--- src/rtl/acc_pkg.sv ---
// Shared types and op encodings for the round-robin accumulator arbiter.
package acc_pkg;

    typedef enum logic {
        IDLE = 1'b0,
        EXEC = 1'b1
    } state_t;

    localparam logic OP_AND = 1'b0;
    localparam logic OP_XOR = 1'b1;

endpackage

--- src/rtl/acc_unit.sv ---
// WIDTH-bit XOR/AND accumulator register; clr wins over an enabled update.
module acc_unit
    import acc_pkg::*;
#(
    parameter int unsigned WIDTH = 8
) (
    input  logic             clk,
    input  logic             r,
    input  logic             clr,
    input  logic             en,
    input  logic             op,
    input  logic [WIDTH-1:0] operand,
    output logic [WIDTH-1:0] Q
);

    logic [WIDTH-1:0] q_d;

    always_comb begin
        q_d = Q;
        if (clr) begin
            q_d = '0;
        end else if (en) begin
            q_d = (op == OP_XOR) ? (Q ^ operand) : (Q & operand);
        end
    end

    always_ff @(posedge clk) begin
        if (r) begin
            Q <= '0;
        end else begin
            Q <= q_d;
        end
    end

endmodule

--- src/rtl/acc_arbiter.sv ---
// Round-robin arbiter that serialises XOR/AND requests onto one shared accumulator.
module acc_arbiter
    import acc_pkg::*;
#(
    parameter int unsigned WIDTH = 8,
    parameter int unsigned N_REQ = 4
) (
    input  logic                   clk,
    input  logic                   r,
    input  logic [N_REQ-1:0]       req,
    input  logic [N_REQ-1:0]       sel,
    input  logic [N_REQ*WIDTH-1:0] data,
    input  logic                   clr,
    output logic [N_REQ-1:0]       gnt,
    output logic                   busy,
    output logic [WIDTH-1:0]       Q,
    output logic [3:0]             L,
    output logic [7:0]             ops
);

    localparam int unsigned PTR_W = $clog2(N_REQ);

    state_t             state_q, state_d;
    logic [PTR_W-1:0]   ptr_q, ptr_d;
    logic [PTR_W-1:0]   win_q, win_d;
    logic               op_q, op_d;
    logic [WIDTH-1:0]   opnd_q, opnd_d;
    logic [7:0]         ops_q, ops_d;
    logic               exec_en;

    logic               arb_found;
    logic [PTR_W-1:0]   arb_win;
    logic               arb_op;
    logic [WIDTH-1:0]   arb_opnd;

    // Rotating priority: first pass covers ptr..N_REQ-1, second pass wraps to 0..ptr-1.
    always_comb begin
        arb_found = 1'b0;
        arb_win   = '0;
        for (int i = 0; i < N_REQ; i++) begin
            if (!arb_found && req[i] && (PTR_W'(i) >= ptr_q)) begin
                arb_found = 1'b1;
                arb_win   = PTR_W'(i);
            end
        end
        for (int i = 0; i < N_REQ; i++) begin
            if (!arb_found && req[i]) begin
                arb_found = 1'b1;
                arb_win   = PTR_W'(i);
            end
        end
    end

    always_comb begin
        arb_op   = OP_AND;
        arb_opnd = '0;
        for (int i = 0; i < N_REQ; i++) begin
            if (PTR_W'(i) == arb_win) begin
                arb_op   = sel[i];
                arb_opnd = data[i*WIDTH +: WIDTH];
            end
        end
    end

    always_comb begin
        state_d = state_q;
        ptr_d   = ptr_q;
        win_d   = win_q;
        op_d    = op_q;
        opnd_d  = opnd_q;
        ops_d   = ops_q;
        exec_en = 1'b0;
        unique case (state_q)
            IDLE: begin
                if (arb_found) begin
                    win_d   = arb_win;
                    op_d    = arb_op;
                    opnd_d  = arb_opnd;
                    state_d = EXEC;
                end
            end
            EXEC: begin
                exec_en = 1'b1;
                // A colliding clr discards the op but it still counts as consumed.
                if (!clr) begin
                    ops_d = ops_q + 8'd1;
                end
                ptr_d   = (win_q == PTR_W'(N_REQ - 1)) ? '0 : win_q + PTR_W'(1);
                state_d = IDLE;
            end
            default: state_d = IDLE;
        endcase
    end

    always_ff @(posedge clk) begin
        if (r) begin
            state_q <= IDLE;
            ptr_q   <= '0;
            win_q   <= '0;
            op_q    <= OP_AND;
            opnd_q  <= '0;
            ops_q   <= '0;
        end else begin
            state_q <= state_d;
            ptr_q   <= ptr_d;
            win_q   <= win_d;
            op_q    <= op_d;
            opnd_q  <= opnd_d;
            ops_q   <= ops_d;
        end
    end

    acc_unit #(
        .WIDTH(WIDTH)
    ) u_acc_unit (
        .clk    (clk),
        .r      (r),
        .clr    (clr),
        .en     (exec_en),
        .op     (op_q),
        .operand(opnd_q),
        .Q      (Q)
    );

    // Reset landing on an EXEC cycle suppresses the acknowledge for the lost op.
    always_comb begin
        gnt = '0;
        for (int i = 0; i < N_REQ; i++) begin
            gnt[i] = (state_q == EXEC) && !r && (win_q == PTR_W'(i));
        end
    end

    assign busy = (state_q == EXEC);
    assign L    = Q[WIDTH-1 -: 4];
    assign ops  = ops_q;

    a_gnt_onehot: assert property (@(posedge clk) $onehot0(gnt));
    a_exec_single: assert property (@(posedge clk) disable iff (r)
        (state_q == EXEC) |=> (state_q == IDLE));

endmodule

--- config.mk ---
export PLATFORM = asap7
export DESIGN_NAME = acc_arbiter
export DESIGN_NICKNAME = d
export VERILOG_FILES = /design/src/rtl/acc_pkg.sv /design/src/rtl/acc_unit.sv /design/src/rtl/acc_arbiter.sv
export SDC_FILE = /design/constraint.sdc
export NUM_CORES = 1
export LEC_CHECK = 0
export BUFFER_PORTS_ARGS = -buffer_cell BUFx2_ASAP7_75t_R
export CORE_ASPECT_RATIO = 0.9
export CORE_MARGIN = 2
export CORE_UTILIZATION = 47
export CORNER = WC
export CTS_CLUSTER_DIAMETER = 30
export DETAILED_ROUTE_END_ITERATION = 7
export PLACE_DENSITY_LB_ADDON = 0.25
export SLEW_MARGIN = 20
export SYNTH_ARGS = -nofsm -noshare
export SYNTH_HDL_FRONTEND = slang
export SYNTH_SLANG_ARGS = --single-unit
--- constraint.sdc ---
# times in ps, capacitances in fF
create_clock -name clk -period 356 [get_ports clk]
set_input_delay 35.6 -clock clk [delete_from_list [all_inputs] [get_ports clk]]
set_output_delay 35.6 -clock clk [all_outputs]
set_load 3 [all_outputs]
== Yosys cells after proc, flatten, opt, wreduce, memory -nomap -nowiden ==
Cells that the tools add are included.

* $add $sub $neg: 2
* Order comparisons: 3
* Eq/ne operators: 6
* Multiplexer cells: 28
* Bitwise gates (word level): 4
* Reduce and logical (&&, ||, !) cells: 28

{| class="wikitable"
|+ Operators with widths
! cell !! count
|-
| $mux W8 || 5
|-
| $logic_and A1 B1 Y1 || 15
|-
| $mux W1 || 15
|-
| $mux W2 || 7
|-
| $add A8 B1 Y8 const B || 1
|-
| $and A8 B8 Y8 || 1
|-
| $logic_not A1 Y1 || 8
|-
| $xor A8 B8 Y8 || 1
|-
| $eq A2 B2 Y1 const A || 2
|-
| $eq A2 B2 Y1 const B || 2
|-
| $ge A1 B2 Y1 const A || 2
|-
| $logic_not A2 Y1 || 2
|-
| $reduce_and A2 Y1 || 2
|-
| $add A2 B1 Y2 const B || 1
|-
| $eq A1 B2 Y1 const A || 1
|-
| $eq A2 B1 Y1 const B || 1
|-
| $ge A2 B2 Y1 const A || 1
|-
| $not A1 Y1 || 2
|-
| $pmux W1 S2 || 1
|-
| $reduce_or A2 Y1 || 1
|}

* Register bits: 30
* Input port bits: 43
* Output and inout port bits: 25
* Logic and storage cells: 78

== Longest topological paths before layout ==
Gate-level depths: netlist of the first run.

* Depth in word-level cells: 31
* Depth in mapped cells: 7
* Mapped depth without buffers: 5

== Modules after synthesis ==
A second synthesis of the first run with hierarchy kept.

* Cell total of the unflattened synthesis: 248
* Area total of the unflattened synthesis: 29.277 µm²

{| class="wikitable"
|+ By module, submodules not included
! module !! instances !! cells an instance !! area an instance (µm²) !! seq. area each (µm²)
|-
| acc_arbiter || 1 || 178 || 21.549 || 6.415
|-
| acc_unit || 1 || 70 || 7.727 || 2.333
|}

== Least setup slack after synthesis of the first run ==
No wires, ideal clock.

* Kind: register to register
* Start point: register ops_q[2] (netlist: ops[2])
* End point: register ops_q[7] (netlist: ops[7])
* Setup time: 27.6 ps
* Arrival: 355.0 ps
* Required time: 328.4 ps
* Slack: -26.6 ps
* Stages on the path, launching flop included: 6
* Path buffers: 0
* Period minus slack after synthesis: 382.6 ps
* Path through: DFFHQNx1 OR5x2 OR3x1 OR3x1 XNOR2x1 AND2x4

* Word-level cells in the longest chain between the ends: 1

{| class="wikitable"
|+ RTL lines
! item !! RTL line !! source
|-
| start: declaration || acc_arbiter.sv:28 || <nowiki>logic [7:0] ops_q, ops_d;</nowiki>
|-
| start signal: assignment || acc_arbiter.sv:109 || <nowiki>ops_q <= ops_d;</nowiki>
|-
| $add A8 B1 Y8 || acc_arbiter.sv:86 || <nowiki>ops_d = ops_q + 8'd1;</nowiki>
|}

No other way between the ends.
A chain may end at the register's enable or synchronous reset.

== Worst setup path in the final report of the first run ==
* Start point: register ops_q[1] (netlist: ops[1])
* End point: register ops_q[7] (netlist: ops[7])

The elaborated chain is that of the path after synthesis.

==> qor.txt, run 1 <==
Worst flop-to-flop path endpoint - ops[7]
Setup TNS - -4.14 ps
Cts bufs inserted - 5
Synthesized Nets - 262
WL per Instance - 1.80 µm
Final Power - 0.191 mW
Final instance area - 35.5 µm²
Endpoints failing hold - 0
Worst hold stages - 3
Synth warnings - 1
Status - complete, but fails checks
Tmin final - 360 ps
Grt ovf - 0
Die W - 12.0 µm
Final Core Density - 66.6%
Class of the worst hold path - primary input to flop
Critical path type - flop to flop
Seq/Total Area, Yosys - 32.5%
Worst Path Arrival - 417 ps
Synth cell types - 31
Max-slew headroom - 65.0%
Worst Hold Slack - 8.63 ps
Vias/cell - 6.42
Syn Std Cell Area - 26.9 µm²
Rows - 25
P per Cell Area - 5400 nW/µm²
Post-route ant nets - 0
Final Skew - 7.16 ps
Hold path startpoint - r
Post-DP HPWL - 531 µm
Worst Max-Slew Pin Slew - 112 ps
Die Ht - 11.2 µm
Final wirelength - 651 µm
Reg clk slew, reported paths - 47 ps
RSZ-0062 raised after global routing - true
Syn avg cell area - 0.123 µm²
CTS tree - built
Placed cell areas - 33.4 µm²
Overall Global Routing Usage - 5.86%
Max cap viols - 0
TritonRoute pass-1 iters - 4
Fraction of layout cells with a size suffix above 1 - 55.0%
Final setup viols - 1
Max Fclk - 2780 MHz
Leakage - 454 nW
Slew Viols, Final - 0
First-pass GRT wire length - 1030 µm
Io pins - 68
H-tree depth - 2
Ant diodes - 0
Final Cycle Share - 101%
Syn Inst Count - 219
Vias in the first global route - 2194
Final WS setup - -4.14 ps
Worst-case clock buffer depth - 2
# fillers - 304
Full die area - 134 µm²
Setup crit end kind - flop
FF-to-FF Start - ops[1]
Clk root buf - BUFx2
Reg2Reg Setup Slack - -4 ps
Area Overhead vs Synth - 31.9%
WHS Endpoint - busy
Worst-Skew Late Latency - 75 ps
Nets - 353
Seq cells post-synth - 30
Crit-path max FO - 4
Largest net degree at the start of global routing - 14
Initial cell density of the core - 50.5%
Violated checks - negative setup slack
IR drop worst, VDD - 0.00153 V
Port Buffers - 67
DRC violations left - 0
R2R cell count - 5
Via Count - 2319
WP data required - 413 ps
CORE AREA - 53.2 µm²
Clk sinks - 30
Detailed Route Iter0 Violations - 62
Setup crit start kind - flop
GPL Wtd Cong - 0.526
## critical path: stages, from the launching register on
cell,delay (ps)
DFFHQNx1,87
OR5x2,88
OR3x1,58
OR3x1,57
XNOR2x1,23
AND2x4,30
## timing repair
item,CTS,global route
resized for setup,8,4
endpoints found under the setup margin,16,15
endpoints found under the hold margin,3,0
pin swaps,4,4
setup buffers,10,4
hold buffers,2,0
## report_power, final
part / switching (mW) / internal [mW] / total [mW] / leakage, nW
logic: 0.0259 / 0.0315 / 0.0578 / 365
clock network: 0.0277 / 0.0171 / 0.0447 / 8.72
registers: 0.00431 / 0.0845 / 0.0889 / 80.2
total: 0.0579 / 0.133 / 0.191 / 454
## metrics by stage
step	worst slack [ps]	cells
detailed placement	-31.1	337
CTS	-6.55	357
global placement	-25.4	337
finish	-4.14	361
floorplan	-25.5	219
global route	-13.8	361
## sequential cells by signal, indices dropped and copies added, names as in the netlist
register,flops
op_q,1
ptr_q,2
win_q,2
u_acc_unit.Q,8
opnd_q,8
busy,1
ops,8
## metal layers
| layer | GRT usage [%] | routed length [µm] |
|---|---|---|
| M2 | 11.5 | 236 |
| M3 | 11.3 | 297 |
| M4 | 2.93 | 66 |
| M5 | 2.87 | 51 |
| M6 | 0 | 0 |
| M7 | 0 | 0 |
## cell usage after synthesis, drive strengths merged
master	count	area, µm²
AND2	5	0.496
AND3	8	0.700
AO21	4	0.350
AO22	10	1.31
AO221	10	1.46
AO32	2	0.233
AOI21	1	0.117
AOI211	2	0.350
AOI22	1	0.146
AOI221	2	0.408
BUF	17	1.28
DFFHQN	30	8.75
INV	35	1.55
NAND2	9	0.787
NOR2	12	1.05
OA21	31	3.16
OA211	5	0.583
OA22	9	1.31
OAI21	4	0.467
OAI22	1	0.146
OR2	4	0.379
OR3	11	0.962
OR4	1	0.102
OR5	1	0.131
XNOR2	3	0.496
XOR2	1	0.160
## cells in the final DEF, fill, tap and decap left out, types with 2 or more instances in the layout
cell type  count
DFFHQNx1      30
XNOR2x2        2
OAI21x1        4
OR2x2          3
INVx3          4
AO22x1        10
BUFx3          8
AND3x1         8
BUFx2         95
OA21x2        31
NAND2x1        9
AND2x2         4
AO21x1         4
INVx1         32
OA211x2        5
AOI211x1       2
AOI221x1       2
NOR2x1        12
AO221x1       10
OA22x2         9
BUFx6f         3
OR3x1         11
## cells by family after synthesis
logic type	count (synthesis)	share of synthesized area, %
simple gates	51	17.1
xor+xnor	4	2.44
buf+inv	52	10.5
compound gates	82	37.4
flops	30	32.5
## how the worst max path moves through the flow
stage / slack (ps) / depth (start not counted) / from / to
2_1_floorplan: -25 / 5 / ops[2] / ops[7]
3_3_place_gp: -25 / 5 / busy / opnd_q[2]
3_5_place_dp: -31 / 5 / busy / opnd_q[2]
4_1_cts: -7 / 5 / ops[2] / ops[7]
5_1_grt: -14 / 5 / ops[1] / ops[7]
6_report: -4 / 5 / ops[1] / ops[7]
## final cells by class
| cell class | instances | area (µm²) | area share, % |
|---|---|---|---|
| clock buffer | 6 | 0.481 | 1.36 |
| timing repair buffer | 101 | 7.70 | 21.7 |
| multi-input combinational | 137 | 15.3 | 43.2 |
| inverter | 35 | 1.60 | 4.52 |
| clock inverter | 2 | 0.146 | 0.411 |
| tap | 50 | 1.46 | 4.11 |
| sequential | 30 | 8.75 | 24.7 |
Note: power is estimated with default switching activity, not from simulation.
==> run 2: changes to the inputs <==
--- a/config.mk
+++ b/config.mk
@@ -8,8 +8,9 @@
 export BUFFER_PORTS_ARGS = -buffer_cell BUFx2_ASAP7_75t_R
 export CORE_ASPECT_RATIO = 0.9
 export CORE_MARGIN = 2
-export CORE_UTILIZATION = 47
+export CORE_UTILIZATION = 48
 export CORNER = WC
+export CTS_BUF_LIST = BUFx4_ASAP7_75t_R
 export CTS_CLUSTER_DIAMETER = 30
 export DETAILED_ROUTE_END_ITERATION = 7
 export PLACE_DENSITY_LB_ADDON = 0.25
==> run 2 against run 1 <==
  * The flow still finishes with violations (negative setup slack)
  * Non-clock buffer count decreased by 5
  * Core utilization increased by 0.18 points
  * Worst setup slack improved by 1.0 ps
  * Global-route usage increased by 0.19 points
  * Largest power group unchanged
  * First-iteration DRC count increased by 15%
  * Clock power increased by 16%
==> qor.txt, run 2 (same netlist as run 1, synthesis figures left out) <==
IR drop worst, VDD - 0.00176 V (was 0.00153 V)
Fraction of layout cells with a size suffix above 1 - 53.9% (was 55.0%)
Die W - 11.9 µm (was 12.0 µm)
Worst Path Arrival - 422 ps (was 417 ps)
Class of the worst hold path - primary input to flop (unchanged)
Violated checks - negative setup slack (unchanged)
Final Power - 0.198 mW (was 0.191 mW)
Rows - 25 (unchanged)
Ant diodes - 0 (unchanged)
Final WS setup - -3.12 ps (was -4.14 ps)
WL M3 - 308 µm (was 297 µm)
Overall Global Routing Usage - 6.05% (was 5.86%)
# fillers - 303 (was 304)
H-tree depth - 2 (unchanged)
Final Cycle Share - 101% (about the same)
Io pins - 68 (unchanged)
Tmin final - 359 ps (was 360 ps)
Detailed Route Iter0 Violations - 71 (was 62)
RSZ-0062 raised after global routing - true (unchanged)
Status - complete, but fails checks (unchanged)
Max-slew headroom - 66.5% (was 65.0%)
Final wirelength - 658 µm (was 651 µm)
Most common cell after layout, fill and taps aside - BUFx2 (unchanged)
Nets - 348 (was 353)
Setup crit start kind - flop (unchanged)
Cts bufs inserted - 5 (unchanged)
Via Count - 2305 (was 2319)
Vias in the first global route - 2136 (was 2194)
Inst Count DP - 333 (was 337)
Final cell count without fillers - 356 (was 361)
Area Overhead vs Synth - 31.3% (was 31.9%)
Slew Viols, Final - 0 (unchanged)
Max cap viols - 0 (unchanged)
Final setup viols - 1 (unchanged)
Clk root buf - BUFx4 (was BUFx2)
Most frequent cells in the layout - 83 x BUFx2, 32 x INVx1, 31 x OA21x2 (was 95 x BUFx2, 32 x INVx1, 31 x OA21x2)
GPL Wtd Cong - 0.520 (was 0.526)
P per Cell Area - 5620 nW/µm² (was 5400 nW/µm²)
Worst-case clock buffer depth - 2 (unchanged)
Initial cell density of the core - 50.9% (was 50.5%)
Worst Max-Slew Pin Slew - 107 ps (was 112 ps)
CTS tree - built (unchanged)
Endpoints failing hold - 0 (unchanged)
Reg clk slew, reported paths - 31 ps (was 47 ps)
Leakage - 454 nW (about the same)
Wl on M2 - 215 µm (was 236 µm)
First-pass GRT wire length - 1020 µm (was 1030 µm)
Final Skew - 5.39 ps (was 7.16 ps)
Die Ht - 11.1 µm (was 11.2 µm)
Grt ovf - 0 (unchanged)
Largest net degree at the start of global routing - 12 (was 14)
Port Buffers - 67 (unchanged)
TritonRoute pass-1 iters - 2 (was 4)
CORE AREA - 52.9 µm² (was 53.2 µm²)
Crit-path max FO - 4 (unchanged)
Critical path type - flop to flop (unchanged)
Clk sinks - 30 (unchanged)
DRC violations left - 0 (unchanged)
WL per Instance - 1.85 µm (was 1.80 µm)
Max Fclk - 2780 MHz (about the same)
WP data required - 419 ps (was 413 ps)
Full die area - 132 µm² (was 134 µm²)
Vias/cell - 6.47 (was 6.42)
Setup crit end kind - flop (unchanged)
DR WL M4 - 71 µm (was 66 µm)
Post-route ant nets - 0 (unchanged)
Post-DP HPWL - 523 µm (was 531 µm)
Worst-Skew Late Latency - 78 ps (was 75 ps)
Setup TNS - -3.12 ps (was -4.14 ps)
[run 2: stage by stage]
| step | util (%) | area, µm² | setup slack [ps] | hold WS (ps) |
|---|---|---|---|---|
| CTS | 66.0 | 34.9 | -3.26 | 8.50 |
| detailed placement | 62.6 | 33.1 | -19.4 | 73.3 |
| floorplan | - | 26.9 | -25.5 | 52.4 |
| finish | 66.8 | 35.3 | -3.12 | 8.25 |
| global route | 66.8 | 35.3 | -12.9 | 7.68 |
| global placement | 62.6 | 33.1 | -13.3 | 72.8 |
[run 2: final timing paths]
kind / from / endpoint / slack [ps] / cells after the start
max: ops[2] / ops[7] / -3 / 5
min: r / win_q[1] / 8 / 3
min reg2reg: ops[6] / ops[6] / 103 / 2
max reg2reg: ops[2] / ops[7] / -3 / 5
[run 2: final cells by class]
class                      instances  area (µm²)  share of cell area, %
clock inverter                     2       0.117                  0.330
clock buffer                       6       0.612                   1.73
multi-input combinational        137        15.3                   43.4
inverter                          35        1.59                   4.50
timing repair buffer              96        7.48                   21.2
tap                               50        1.46                   4.13
sequential                        30        8.75                   24.8
[run 2: per-layer routing]
metal / share of wire, % / global-route usage, % / vias up
M5: 9.6 / 3.76 / 0
M3: 47 / 11.9 / 141
M4: 11 / 2.63 / 44
M1: - / - / 936
M6: 0 / 0 / 0
M7: 0 / 0 / -
M2: 33 / 11.3 / 1184
[run 2: power by group]
part           switching, mW  total [mW]  internal (mW)  leakage [nW]
combinational         0.0258      0.0576         0.0314           363
sequential           0.00426      0.0892         0.0849          80.2
clock                 0.0269      0.0517         0.0248          11.3
total                 0.0570       0.198          0.141           454
[run 2: repair_timing]
action / CTS / global route
hold endpoints to repair: 3 / 0
hold buffers: 2 / 0
setup buffers: 8 / 5
cloned: 0 / 0
endpoints found under the setup margin: 15 / 15
resized for setup: 6 / 4
pin swaps: 2 / 5
[run 2: critical path: stages (launching register included)]
cell and delay [ps]:
DFFHQNx1 84, OR5x2 91, OR3x1 57, OR3x1 59, XNOR2x1 24, AND2x4 30
